[src/rtl/mips_multicycle_control_if.sv]
// mips_multicycle_control_if
// Groups the status inputs and datapath control outputs of the multicycle MIPS
// main controller.
//   master : controller side (drives control, samples Opcode/Zero)
//   slave  : datapath side (drives Opcode/Zero, consumes control)
// Signals:
//   Opcode[5:0] IR[31:26], Zero ALU zero flag,
//   PCEn, IorD, MemRead, MemWrite, IRWrite, MemtoReg, RegDst, RegWrite,
//   ALUSrcA, ALUSrcB[1:0], ALUOp[1:0], PCSource[1:0], Done, IllegalOp,
//   State[3:0] (debug)
interface mips_multicycle_control_if;
  logic [5:0] Opcode;
  logic       Zero;
  logic       PCEn;
  logic       IorD;
  logic       MemRead;
  logic       MemWrite;
  logic       IRWrite;
  logic       MemtoReg;
  logic       RegDst;
  logic       RegWrite;
  logic       ALUSrcA;
  logic [1:0] ALUSrcB;
  logic [1:0] ALUOp;
  logic [1:0] PCSource;
  logic       Done;
  logic       IllegalOp;
  logic [3:0] State;

  modport master (
    input  Opcode, Zero,
    output PCEn, IorD, MemRead, MemWrite, IRWrite, MemtoReg, RegDst, RegWrite,
           ALUSrcA, ALUSrcB, ALUOp, PCSource, Done, IllegalOp, State
  );

  modport slave (
    output Opcode, Zero,
    input  PCEn, IorD, MemRead, MemWrite, IRWrite, MemtoReg, RegDst, RegWrite,
           ALUSrcA, ALUSrcB, ALUOp, PCSource, Done, IllegalOp, State
  );
endinterface

[src/rtl/mips_multicycle_control.sv]
// mips_multicycle_control
// Main control FSM for the multicycle MIPS datapath (Fetch/Decode/Execute/
// Memory/Writeback). Moore outputs decoded from the state; IllegalOp also
// looks at Opcode in DECODE, and PCEn looks at Zero for branches.
// Ports:
//   clk   : clock, all state changes on the rising edge
//   reset : synchronous active-high, returns to FETCH
//   bus   : mips_multicycle_control_if.master (status in, control out)
module mips_multicycle_control (
  input  logic                            clk,
  input  logic                            reset,
  mips_multicycle_control_if.master       bus
);

  typedef enum logic [3:0] {
    S_FETCH    = 4'd0,
    S_DECODE   = 4'd1,
    S_MEMADR   = 4'd2,
    S_MEMRD    = 4'd3,
    S_MEMWB    = 4'd4,
    S_MEMWR    = 4'd5,
    S_EXECUTE  = 4'd6,
    S_ALUWB    = 4'd7,
    S_BRANCH   = 4'd8,
    S_ADDIEXEC = 4'd9,
    S_ADDIWB   = 4'd10,
    S_JUMP     = 4'd11
  } state_t;

  localparam logic [5:0] OP_RTYPE = 6'b000000;
  localparam logic [5:0] OP_LW    = 6'b100011;
  localparam logic [5:0] OP_SW    = 6'b101011;
  localparam logic [5:0] OP_BEQ   = 6'b000100;
  localparam logic [5:0] OP_ADDI  = 6'b001000;
  localparam logic [5:0] OP_J     = 6'b000010;

  state_t state_q, state_d;
  // lw/sw choice captured in DECODE so MEMADR never looks at Opcode again.
  logic   store_q;

  logic       pc_write, branch, iord, mem_read, mem_write, ir_write;
  logic       mem_to_reg, reg_dst, reg_write, alu_src_a, done, illegal;
  logic [1:0] alu_src_b, alu_op, pc_source;

  always_ff @(posedge clk) begin
    if (reset) begin
      state_q <= S_FETCH;
      store_q <= 1'b0;
    end else begin
      state_q <= state_d;
      if (state_q == S_DECODE) begin
        store_q <= (bus.Opcode == OP_SW);
      end
    end
  end

  always_comb begin
    state_d    = S_FETCH;
    pc_write   = 1'b0;
    branch     = 1'b0;
    iord       = 1'b0;
    mem_read   = 1'b0;
    mem_write  = 1'b0;
    ir_write   = 1'b0;
    mem_to_reg = 1'b0;
    reg_dst    = 1'b0;
    reg_write  = 1'b0;
    alu_src_a  = 1'b0;
    alu_src_b  = 2'b00;
    alu_op     = 2'b00;
    pc_source  = 2'b00;
    done       = 1'b0;
    illegal    = 1'b0;
    case (state_q)
      S_FETCH: begin
        state_d   = S_DECODE;
        mem_read  = 1'b1;
        ir_write  = 1'b1;
        pc_write  = 1'b1;
        alu_src_b = 2'b01;
      end
      S_DECODE: begin
        alu_src_b = 2'b11;
        case (bus.Opcode)
          OP_LW, OP_SW: state_d = S_MEMADR;
          OP_RTYPE:     state_d = S_EXECUTE;
          OP_BEQ:       state_d = S_BRANCH;
          OP_ADDI:      state_d = S_ADDIEXEC;
          OP_J:         state_d = S_JUMP;
          default: begin
            state_d = S_FETCH;
            illegal = 1'b1;
          end
        endcase
      end
      S_MEMADR, S_ADDIEXEC: begin
        state_d   = (state_q == S_ADDIEXEC) ? S_ADDIWB :
                    (store_q ? S_MEMWR : S_MEMRD);
        alu_src_a = 1'b1;
        alu_src_b = 2'b10;
      end
      S_MEMRD: begin
        state_d  = S_MEMWB;
        iord     = 1'b1;
        mem_read = 1'b1;
      end
      S_MEMWB: begin
        mem_to_reg = 1'b1;
        reg_write  = 1'b1;
        done       = 1'b1;
      end
      S_MEMWR: begin
        iord      = 1'b1;
        mem_write = 1'b1;
        done      = 1'b1;
      end
      S_EXECUTE: begin
        state_d   = S_ALUWB;
        alu_src_a = 1'b1;
        alu_op    = 2'b10;
      end
      S_ALUWB: begin
        reg_dst   = 1'b1;
        reg_write = 1'b1;
        done      = 1'b1;
      end
      S_ADDIWB: begin
        reg_write = 1'b1;
        done      = 1'b1;
      end
      S_BRANCH: begin
        alu_src_a = 1'b1;
        alu_op    = 2'b01;
        pc_source = 2'b01;
        branch    = 1'b1;
        done      = 1'b1;
      end
      S_JUMP: begin
        pc_source = 2'b10;
        pc_write  = 1'b1;
        done      = 1'b1;
      end
      // Encodings 12-15: all outputs stay 0 and we fall back to FETCH.
      default: state_d = S_FETCH;
    endcase
  end

  // Strobes are masked during reset so nothing is written in the reset cycle.
  assign bus.PCEn      = ~reset & (pc_write | (branch & bus.Zero));
  assign bus.MemRead   = ~reset & mem_read;
  assign bus.MemWrite  = ~reset & mem_write;
  assign bus.IRWrite   = ~reset & ir_write;
  assign bus.RegWrite  = ~reset & reg_write;
  assign bus.Done      = ~reset & done;
  assign bus.IllegalOp = ~reset & illegal;
  assign bus.IorD      = iord;
  assign bus.MemtoReg  = mem_to_reg;
  assign bus.RegDst    = reg_dst;
  assign bus.ALUSrcA   = alu_src_a;
  assign bus.ALUSrcB   = alu_src_b;
  assign bus.ALUOp     = alu_op;
  assign bus.PCSource  = pc_source;
  assign bus.State     = state_q;

endmodule

[src/flat_wrapper.sv]
// flat-port wrapper written by rule: the top's interface ports become plain ports
module mips_multicycle_control_flat 
  (clk, reset, bus_Opcode, bus_Zero, bus_PCEn, bus_IorD, bus_MemRead, bus_MemWrite, bus_IRWrite, bus_MemtoReg, bus_RegDst, bus_RegWrite, bus_ALUSrcA, bus_ALUSrcB, bus_ALUOp, bus_PCSource, bus_Done, bus_IllegalOp, bus_State);
  mips_multicycle_control_if bus_i ();
  input  logic clk;
  input  logic reset;
  input wire logic [$bits(bus_i.Opcode)-1:0] bus_Opcode;
  input wire logic [$bits(bus_i.Zero)-1:0] bus_Zero;
  output wire logic [$bits(bus_i.PCEn)-1:0] bus_PCEn;
  output wire logic [$bits(bus_i.IorD)-1:0] bus_IorD;
  output wire logic [$bits(bus_i.MemRead)-1:0] bus_MemRead;
  output wire logic [$bits(bus_i.MemWrite)-1:0] bus_MemWrite;
  output wire logic [$bits(bus_i.IRWrite)-1:0] bus_IRWrite;
  output wire logic [$bits(bus_i.MemtoReg)-1:0] bus_MemtoReg;
  output wire logic [$bits(bus_i.RegDst)-1:0] bus_RegDst;
  output wire logic [$bits(bus_i.RegWrite)-1:0] bus_RegWrite;
  output wire logic [$bits(bus_i.ALUSrcA)-1:0] bus_ALUSrcA;
  output wire logic [$bits(bus_i.ALUSrcB)-1:0] bus_ALUSrcB;
  output wire logic [$bits(bus_i.ALUOp)-1:0] bus_ALUOp;
  output wire logic [$bits(bus_i.PCSource)-1:0] bus_PCSource;
  output wire logic [$bits(bus_i.Done)-1:0] bus_Done;
  output wire logic [$bits(bus_i.IllegalOp)-1:0] bus_IllegalOp;
  output wire logic [$bits(bus_i.State)-1:0] bus_State;
  assign bus_i.Opcode = bus_Opcode;
  assign bus_i.Zero = bus_Zero;
  assign bus_PCEn = bus_i.PCEn;
  assign bus_IorD = bus_i.IorD;
  assign bus_MemRead = bus_i.MemRead;
  assign bus_MemWrite = bus_i.MemWrite;
  assign bus_IRWrite = bus_i.IRWrite;
  assign bus_MemtoReg = bus_i.MemtoReg;
  assign bus_RegDst = bus_i.RegDst;
  assign bus_RegWrite = bus_i.RegWrite;
  assign bus_ALUSrcA = bus_i.ALUSrcA;
  assign bus_ALUSrcB = bus_i.ALUSrcB;
  assign bus_ALUOp = bus_i.ALUOp;
  assign bus_PCSource = bus_i.PCSource;
  assign bus_Done = bus_i.Done;
  assign bus_IllegalOp = bus_i.IllegalOp;
  assign bus_State = bus_i.State;
  mips_multicycle_control u_core (.clk(clk), .reset(reset), .bus(bus_i));
endmodule
[config.mk]
export PLATFORM = ihp-sg13g2
export DESIGN_NAME = mips_multicycle_control_flat
export DESIGN_NICKNAME = d
export VERILOG_FILES = /design/src/rtl/mips_multicycle_control_if.sv /design/src/rtl/mips_multicycle_control.sv /design/src/flat_wrapper.sv
export SDC_FILE = /design/constraint.sdc
export NUM_CORES = 1
export LEC_CHECK = 0
export BUFFER_PORTS_ARGS = -buffer_cell sg13g2_buf_2
export CORE_AREA = 18 18 81 84
export CTS_CLUSTER_DIAMETER = 100
export DETAILED_ROUTE_END_ITERATION = 10
export DIE_AREA = 0 0 99 102
export RECOVER_POWER = 50
export SYNTH_ARGS = -nofsm -noshare
export SYNTH_HDL_FRONTEND = slang
export SYNTH_SLANG_ARGS = --single-unit
[constraint.sdc]
create_clock -name clk -period 1.5 [get_ports clk]
set_input_delay 0.15 -clock clk [delete_from_list [all_inputs] [get_ports clk]]
set_output_delay 0.15 -clock clk [all_outputs]
set_load 0.02 [all_outputs]
==> flow_metrics.env, run 1 <==
export IMPL_outcome="complete, no violations"
export IMPL_setup_viol=0
export IMPL_synthDistinctLibCells=28
export IMPL_drt_pass1_iter_count=4
export IMPL_worstRegToRegCells=5
export IMPL_synth_seq_cells=5
export IMPL_cpMaxStageDelayCell="dfrbpq_1"
export IMPL_reg2reg_from="u_core.bus.State[0]"
export IMPL_place_congestion=0.5001
export IMPL_grt_overflow=0
export IMPL_cts_buffer_depth=2
export IMPL_antenna_found_initial=0
export IMPL_stdcell_count=124
export IMPL_cts_tree="done"
export IMPL_start_util=0.2575
export IMPL_slew_headroom=0.9184
export IMPL_cts_sinks=5
export IMPL_cp_start_kind="register"
export IMPL_dpl_hpwl_um=2327
export IMPL_antenna_diode_count=0
export IMPL_dp_cells=120
export IMPL_synth_cells=86
export IMPL_slew_violations=0
export IMPL_core_area_um2=4010
export IMPL_grt_pass1_vias=686
export IMPL_rrSetupSlack_ns=0.39
export IMPL_worst_slew_pin_slew_ns=0.2046
export IMPL_syn_to_final_growth_pct=26.19
export IMPL_seq_area_frac_synth=0.2373
export IMPL_worstPathCellList="buf_1 -> nand2b_1 -> nor2_2 -> and4_1 -> buf_2"
export IMPL_wl_per_cell_um=22.14
export IMPL_avgSynthCellArea_um2=12.00
export IMPL_drive_gt1_frac=0.2097
export IMPL_synth_area_um2=1032
export IMPL_clkTransAtPathRegs_ns=0.04
export IMPL_finalSetupTns_ns=0
export IMPL_power_uw=339.1
export IMPL_p_leak_nw=168.7
export IMPL_die_width_um=99
export IMPL_cts_buffers=3
export IMPL_fp_dieH_um=102
export IMPL_htree_levels=1
export IMPL_drtAntennaViolNets=0
export IMPL_drt_iter0_drc=54
export IMPL_postLayoutCoreUtil=0.3249
export IMPL_num_fill_cells=299
export IMPL_crit_arrival_ns=1.13
export IMPL_timing_hold_violations_final=0
export IMPL_cp_end_kind="output pin"
export IMPL_placed_area_um2=1297
export IMPL_routed_via_density=5.597
export IMPL_design_area_um2=1303
export IMPL_grt_max_degree=9
export IMPL_hold_path_class="primary input to register"
export IMPL_timing_final_crit_period_ns=1.283
export IMPL_timing_rr_end="u_core.bus.State[0]"
export IMPL_hold_path_end="u_core.store_q"
export IMPL_io_buffers=29
export IMPL_final_setup_worst_slack_ns=0.2168
export IMPL_rsz0062_at_grt="no"
export IMPL_crit_type="register to output pin"
export IMPL_min_delay_path_depth=2
export IMPL_drv_cap=0
export IMPL_die_area_um2=10100
export IMPL_ys_warnings_count=1
export IMPL_drt_total_wl_um=2745
export IMPL_required_ns=1.35
export IMPL_cts_hold_buf=0
export IMPL_cts_setup_buffers=0
export IMPL_critPathMaxFanout=7
export IMPL_skew_ns=0.003755
export IMPL_max_stage_delay_ns=0.25
export IMPL_grt_pass1_wl_um=4327
export IMPL_cts_root_buf="buf_2"
export IMPL_taps=0
export IMPL_fmax_mhz=779.3
export IMPL_rows=17
export IMPL_ios=30
export IMPL_p_per_area_nw_per_um2=260.3
export IMPL_insertion_delay_ns=0.14
export IMPL_cts_resized=0
export IMPL_nNetsFinal=134
export IMPL_hold_path_startpoint="reset"
export IMPL_drc_errors=0
export IMPL_peakVddDrop_mv=2.315
export IMPL_vias=694
export IMPL_drv_fanout=0
export IMPL_fin_crit_sh=0.8555
export IMPL_grt_use_total=0.03922
export IMPL_post_place_ws_ns=0.4253
export IMPL_path_delay_family="simple AND/OR/NAND/NOR gates"
export IMPL_fin_hold_ws_ns=0.2005
export IMPL_critPathBufInv=2
state kept, by name (all words and copies together) (netlist names):
register and cells:
u_core.bus.State 4, u_core.store_q 1
where the power goes:
part	switching (mW)	total (mW)	internal, mW
Clock	0.0326	0.0739	0.0412
Combinational	0.0471	0.0782	0.0311
Sequential	0.00302	0.187	0.184
Total	0.0827	0.339	0.256
worst max path at each step:
| stage | from | endpoint | slack, ns | cells past startpoint |
|---|---|---|---|---|
| floorplan | u_core.bus.State[2] | bus_PCSource[0] | 0.47 | 4 |
| finish | u_core.bus.State[0] | bus_IllegalOp | 0.22 | 5 |
| global route | u_core.bus.State[0] | bus_IllegalOp | 0.09 | 5 |
| detailed placement | u_core.bus.State[0] | bus_IllegalOp | 0.43 | 5 |
| global placement | u_core.bus.State[0] | bus_IllegalOp | 0.44 | 5 |
| CTS | u_core.bus.State[0] | bus_IllegalOp | 0.26 | 5 |
kinds of logic after synthesis:
logic type / after synthesis / synth area share
simple gates: 50 / 0.4570
compound gates: 18 / 0.1669
buf+inv: 9 / 0.08964
flops: 5 / 0.2373
xor+xnor: 3 / 0.04218
other cells: 1 / 0.007030
layer usage:
layer	wire length, µm	GRT usage
Metal2	1540	0.1091
Metal3	1107	0.05351
Metal4	97	0
Metal5	0	0
area by class of cell:
cell class	count	area, µm²	area share
Sequential cell	5	244.9	0.1880
Tie cell	5	36.29	0.02786
Clock buffer	3	27.22	0.02089
Inverter	4	21.77	0.01671
Clock inverter	1	5.443	0.004178
Multi-Input combinational cell	71	676.8	0.5195
Timing Repair Buffer	35	290.3	0.2228
cell usage after synthesis, drive strengths merged:
cell,n,area [µm²]
xor2,1,14.52
o21ai,8,72.58
nor2,14,105.2
or4,1,14.52
nand2,2,14.52
nor3,9,88.91
nand2b,5,50.80
and4,1,14.52
xnor2,2,29.03
dfrbpq,5,244.9
nor2b,6,54.43
buf,5,70.76
nand3,4,36.29
nor4,3,43.55
inv,4,21.77
a22oi,2,21.70
and2,1,9.072
or2,3,27.22
a21oi,8,78.02
tiehi,1,7.258
nand3b,1,12.70
cells in the final DEF (no fill, tap or decap), types with 3 or more instances in the layout:
cell type	instances
nand2b_1	5
nor2_1	13
nand3_1	4
nor2b_1	6
tiehi	5
inv_1	5
buf_2	23
a21oi_1	8
nor3_1	8
o21ai_1	8
buf_1	15
or2_1	3
dfrbpq_1	5
No activity file was read; power rests on OpenSTA's default activity.
==> run 2, diff against run 1 <==
--- a/config.mk
+++ b/config.mk
@@ -5,12 +5,13 @@
 export SDC_FILE = /design/constraint.sdc
 export NUM_CORES = 1
 export LEC_CHECK = 0
-export BUFFER_PORTS_ARGS = -buffer_cell sg13g2_buf_2
+export BUFFER_PORTS_ARGS = -buffer_cell sg13g2_buf_1
 export CORE_AREA = 18 18 81 84
 export CTS_CLUSTER_DIAMETER = 100
 export DETAILED_ROUTE_END_ITERATION = 10
 export DIE_AREA = 0 0 99 102
-export RECOVER_POWER = 50
+export PLACE_DENSITY = 0.48
+export RECOVER_POWER = 100
 export SYNTH_ARGS = -nofsm -noshare
 export SYNTH_HDL_FRONTEND = slang
 export SYNTH_SLANG_ARGS = --single-unit
==> run 2 against run 1 <==
  * Clock-buffer cell count stayed put
  * Critical path type unchanged
  * First-iteration DRC count is 63% higher
  * Clock power is 1% higher
  * Largest power group unchanged
  * Total power is 1.2% lower
==> flow_metrics.env, run 2 (synthesis gave the netlist of run 1 again) <==
export IMPL_wl_metal2_um=1574
export IMPL_drtAntennaViolNets=0
export IMPL_cp_end_kind="output pin"
export IMPL_cts_hold_buf=0
export IMPL_wl_per_cell_um=21.97
export IMPL_slew_violations=0
export IMPL_routed_via_density=5.508
export IMPL_fp_dieH_um=102
export IMPL_slew_headroom=0.9220
export IMPL_cts_setup_buffers=0
export IMPL_cp_start_kind="register"
export IMPL_cts_buffer_depth=2
export IMPL_dp_cells=120
export IMPL_dr_wl_metal3_um=1122
export IMPL_crit_type="register to output pin"
export IMPL_dpl_hpwl_um=2319
export IMPL_crit_top_cell="buf_1"
export IMPL_place_congestion=0.5093
export IMPL_required_ns=1.35
export IMPL_mostFrequentLayoutCell="buf_1"
export IMPL_drt_pass1_iter_count=4
export IMPL_htree_levels=1
export IMPL_cts_root_buf="buf_2"
export IMPL_core_area_um2=4010
export IMPL_clkTransAtPathRegs_ns=0.04
export IMPL_postLayoutCoreUtil=0.3145
export IMPL_peakVddDrop_mv=2.284
export IMPL_fmax_mhz=789.5
export IMPL_grt_overflow=0
export IMPL_critPathMaxFanout=7
export IMPL_cts_sinks=5
export IMPL_drt_iter0_drc=88
export IMPL_skew_ns=0.00008053
export IMPL_die_area_um2=10100
export IMPL_hold_path_startpoint="reset"
export IMPL_stdcell_count=124
export IMPL_finalSetupTns_ns=0
export IMPL_rrSetupSlack_ns=0.39
export IMPL_nNetsFinal=134
export IMPL_hold_path_end="u_core.store_q"
export IMPL_reg2reg_from="u_core.bus.State[0]"
export IMPL_io_buffers=29
export IMPL_layout_common_cells="35 x buf_1, 13 x nor2_1, 8 x a21oi_1, 8 x o21ai_1, 8 x nor3_1"
export IMPL_cpMaxStageDelayCell="dfrbpq_1"
export IMPL_path_delay_family="simple AND/OR/NAND/NOR gates"
export IMPL_worstPathCellList="buf_1 -> nand2b_2 -> nor2_2 -> and4_1 -> buf_1"
export IMPL_fin_crit_sh=0.8444
export IMPL_start_util=0.2575
export IMPL_timing_rr_end="u_core.bus.State[0]"
export IMPL_timing_hold_violations_final=0
export IMPL_taps=0
export IMPL_timing_final_crit_period_ns=1.267
export IMPL_insertion_delay_ns=0.14
export IMPL_num_fill_cells=298
export IMPL_drc_errors=0
export IMPL_largest_reg_flops=4
export IMPL_critPathBufInv=2
export IMPL_crit_arrival_ns=1.12
export IMPL_p_per_area_nw_per_um2=265.7
export IMPL_grt_pass1_wl_um=4680
export IMPL_worstRegToRegCells=5
export IMPL_outcome="complete, no violations"
export IMPL_cts_resized=0
export IMPL_grt_max_degree=9
export IMPL_syn_to_final_growth_pct=22.14
export IMPL_worst_slew_pin_slew_ns=0.1956
export IMPL_drt_total_wl_um=2724
export IMPL_drv_fanout=0
export IMPL_hold_path_class="primary input to register"
export IMPL_vias=683
export IMPL_cts_tree="done"
export IMPL_antenna_diode_count=0
export IMPL_max_stage_delay_ns=0.24
export IMPL_grt_pass1_vias=752
export IMPL_dr_wl_metal4_um=26
export IMPL_ios=30
export IMPL_min_delay_path_depth=2
export IMPL_antenna_found_initial=0
export IMPL_rows=17
export IMPL_drv_cap=0
export IMPL_setup_viol=0
export IMPL_p_leak_nw=170.3
export IMPL_drive_gt1_frac=0.04839
export IMPL_rsz0062_at_grt="no"
export IMPL_cts_buffers=3
export IMPL_die_width_um=99
export IMPL_grt_use_total=0.04161
[run 2: cell count changes in the layout (fill, tap and decap cells not counted)]
cell      before  now
buf_2         23    3
nand2b_2       0    1
nor4_2         1    0
buf_1         15   35
nand2b_1       5    4
nor4_1         2    3
[run 2: worst register-to-register path, stage by stage (launching register included)]
cell and delay, ns:
dfrbpq_1 0.22, buf_1 0.16, nand2b_1 0.15, a21oi_1 0.14, o21ai_1 0.13, nor4_1 0.16
[run 2: routing by layer]
layer,GRT usage,up-vias,part of all wire
Metal5,0,-,0
Metal4,0,0,0.0095
Metal3,0.06206,6,0.41
Metal2,0.1091,308,0.58
Metal1,-,369,-
[run 2: worst max path at each step]
stage | from | depth (start not counted) | to
after floorplan | u_core.bus.State[2] | 4 | bus_PCSource[0]
after global placement | u_core.bus.State[0] | 5 | bus_IllegalOp
after detailed placement | u_core.bus.State[0] | 5 | bus_IllegalOp
after CTS | u_core.bus.State[0] | 5 | bus_IllegalOp
after global routing | u_core.bus.State[0] | 5 | bus_IllegalOp
final | u_core.bus.State[0] | 5 | bus_IllegalOp
[run 2: where the power goes]
part / switching, mW / internal (mW) / total [mW]
logic: 0.0470 / 0.0262 / 0.0732
clock network: 0.0337 / 0.0412 / 0.0750
registers: 0.00292 / 0.184 / 0.187
[run 2: cell type report]
cell class / count / area [µm²] / area share
inverter: 4 / 21.77 / 0.01727
timing repair buffer: 35 / 254.0 / 0.2014
clock buffer: 3 / 27.22 / 0.02158
clock inverter: 1 / 5.443 / 0.004317
sequential: 5 / 244.9 / 0.1942
tie: 5 / 36.29 / 0.02878
multi-input combinational: 71 / 671.3 / 0.5324
[run 2: per-stage QoR]
stage	instance area (µm²)	setup slack, ns	hold slack (ns)	power, mW
floorplan	1061	0.4728	0.2027	0.2395
global placement	1245	0.3572	0.3210	0.2642
detailed placement	1245	0.3939	0.3183	0.2635
CTS	1277	0.2231	0.2680	0.3420
global route	1261	0.1322	0.2741	0.3579
finish	1261	0.2334	0.2567	0.3351
==> run 3, diff against run 2 <==
--- a/config.mk
+++ b/config.mk
@@ -10,7 +10,7 @@
 export CTS_CLUSTER_DIAMETER = 100
 export DETAILED_ROUTE_END_ITERATION = 10
 export DIE_AREA = 0 0 99 102
-export PLACE_DENSITY = 0.48
+export PLACE_DENSITY = 0.5
 export RECOVER_POWER = 100
 export SYNTH_ARGS = -nofsm -noshare
 export SYNTH_HDL_FRONTEND = slang
==> constraint.sdc (replaced) <==
create_clock -name clk -period 1.05 [get_ports clk]
set_input_delay 0.105 -clock clk [delete_from_list [all_inputs] [get_ports clk]]
set_output_delay 0.105 -clock clk [all_outputs]
set_load 0.02 [all_outputs]
==> run 3 against run 2 <==
  * Worst setup slack got worse by 0.16 ns
  * Sequential share of layout area fell by 1.4 points
  * Critical path type unchanged
  * Non-clock buffer count rose by 8
  * Largest cell class unchanged
==> flow_metrics.env, run 3 (synthesis gave the netlist of run 1 again) <==
export IMPL_slew_headroom=0.9288
export IMPL_drt_iter0_drc=61
export IMPL_fin_hold_ws_ns=0.2243
export IMPL_timing_final_crit_period_ns=0.9787
export IMPL_fp_dieH_um=102
export IMPL_cts_buffers=3
export IMPL_largest_reg_flops=4
export IMPL_cp_start_kind="register"
export IMPL_peakVddDrop_mv=2.577
export IMPL_num_fill_cells=305
export IMPL_worstPathCellList="or2_1 -> nor2_2 -> and4_1 -> buf_2"
export IMPL_start_util=0.2575
export IMPL_vias=704
export IMPL_taps=0
export IMPL_clkTransAtPathRegs_ns=0.04
export IMPL_drtAntennaViolNets=0
export IMPL_grt_pass1_wl_um=4744
export IMPL_grt_max_degree=9
export IMPL_core_area_um2=4010
export IMPL_rrSetupSlack_ns=0.09
export IMPL_skew_ns=0.003359
export IMPL_regArea_um2=248.6
export IMPL_max_stage_delay_ns=0.22
export IMPL_fin_crit_sh=0.9321
export IMPL_routed_via_density=5.333
export IMPL_hold_path_class="primary input to register"
export IMPL_antenna_diode_count=0
export IMPL_die_area_um2=10100
export IMPL_grt_pass1_vias=774
export IMPL_drt_total_wl_um=2800
export IMPL_setup_viol=0
export IMPL_grt_use_total=0.04109
export IMPL_layout_common_cells="33 x buf_1, 13 x nor2_1, 12 x buf_2, 8 x a21oi_1, 8 x o21ai_1"
export IMPL_mostFrequentLayoutCell="buf_1"
export IMPL_drv_fanout=0
export IMPL_ios=30
export IMPL_worst_slew_pin_slew_ns=0.1786
export IMPL_outcome="complete, no violations"
export IMPL_rsz0062_at_grt="no"
export IMPL_path_delay_family="simple AND/OR/NAND/NOR gates"
export IMPL_nNetsFinal=142
export IMPL_io_buffers=29
export IMPL_timing_rr_end="u_core.bus.State[0]"
export IMPL_drc_errors=0
export IMPL_dpl_hpwl_um=2365
export IMPL_place_congestion=0.5351
export IMPL_cpMaxStageDelayCell="dfrbpq_1"
export IMPL_critPathMaxFanout=6
export IMPL_htree_levels=1
export IMPL_cts_buffer_depth=2
export IMPL_crit_type="register to output pin"
export IMPL_reg2reg_from="u_core.bus.State[0]"
export IMPL_drive_gt1_frac=0.1742
export IMPL_rows=17
export IMPL_die_width_um=99
export IMPL_insertion_delay_ns=0.14
export IMPL_multiInputGateArea_um2=707.6
export IMPL_path_depth=4
export IMPL_cts_sinks=5
export IMPL_antenna_found_initial=0
export IMPL_slew_violations=0
export IMPL_timing_hold_violations_final=0
export IMPL_cp_end_kind="output pin"
export IMPL_p_leak_nw=161.7
export IMPL_fmax_mhz=1022
export IMPL_drv_cap=0
export IMPL_crit_end="bus_IllegalOp"
export IMPL_cts_root_buf="buf_2"
export IMPL_p_per_area_nw_per_um2=355.3
export IMPL_grt_overflow=0
export IMPL_finalSetupTns_ns=0
export IMPL_wl_per_cell_um=21.21
export IMPL_critPathBufInv=1
export IMPL_cts_tree="done"
export IMPL_required_ns=0.94
export IMPL_cts_hold_buf=0
export IMPL_worstRegToRegCells=4
export IMPL_drt_pass1_iter_count=4
export IMPL_startpoint="u_core.bus.State[3]"
export IMPL_crit_arrival_ns=0.87
export IMPL_syn_to_final_growth_pct=33.92
[run 3: changes by cell type in the layout (fill, tap and decap cells not counted)]
cell      delta
buf_2        +9
dfrbpq_2     +2
nor4_1       -2
nor3_1       -1
nor3_2       +1
dfrbpq_1     -2
nor4_2       +2
nor2b_2      +2
nor2b_1      -2
buf_4        +1
buf_1        -2
[run 3: where the power goes]
| part | switching [mW] | total (mW) | internal (mW) |
|---|---|---|---|
| Sequential | 0.00473 | 0.269 | 0.264 |
| Combinational | 0.0701 | 0.117 | 0.0469 |
| Clock | 0.0463 | 0.105 | 0.0588 |
| Total | 0.121 | 0.491 | 0.370 |
[run 3: worst min path at each step]
stage | startpoint | endpoint | slack (ns) | cells past startpoint
3_5_place_dp | u_core.store_q | u_core.store_q | 0.32 | 2
2_1_floorplan | reset | u_core.store_q | 0.16 | 1
3_3_place_gp | u_core.store_q | u_core.store_q | 0.33 | 2
5_1_grt | reset | u_core.store_q | 0.26 | 2
6_report | reset | u_core.store_q | 0.22 | 2
4_1_cts | reset | u_core.store_q | 0.22 | 2
[run 3: layout make-up]
class	count	area share
multi-input cells	71	0.5118
repair buffers	43	0.2428
flip-flops and latches	5	0.1798
tie cells	5	0.02625
clock buffers	3	0.01969
inverters	4	0.01575
clock inverters	1	0.003937
[run 3: repair_timing]
item,CTS,global route
setup buffers,0,3
gates resized for setup,0,19
endpoints found under the setup margin,0,11
endpoints found under the hold margin,0,0
[run 3: layer usage]
metal   routed length [µm]  vias to the layer above  share of wire  global-route usage
Metal2                1549                      317           0.55              0.1119
Metal5                   0                        -              0                   0
Metal1                   -                      385              -                   -
Metal3                1247                        2           0.45             0.05797
Metal4                   2                        0        0.00071                   0
[run 3: per-stage QoR]
step                      cell area [µm²]  total power, mW  std cells  utilization  setup slack (ns)
after CTS                            1315           0.4829        129       0.3281          0.001319
after global routing                 1383           0.5180        132       0.3448          0.002426
after detailed placement             1283           0.3776        125       0.3199            0.1290
after global placement               1283           0.3769        125       0.3199            0.1224
final                                1383           0.4912        132       0.3448           0.07132
after floorplan                      1061           0.3422         90            -           0.06778
[run 3: worst register-to-register path, stage delays in order, from the launching register on]
cell and delay [ns]:
dfrbpq_2 0.21, nand2b_1 0.15, a21oi_1 0.16, o21ai_1 0.15, nor4_2 0.14
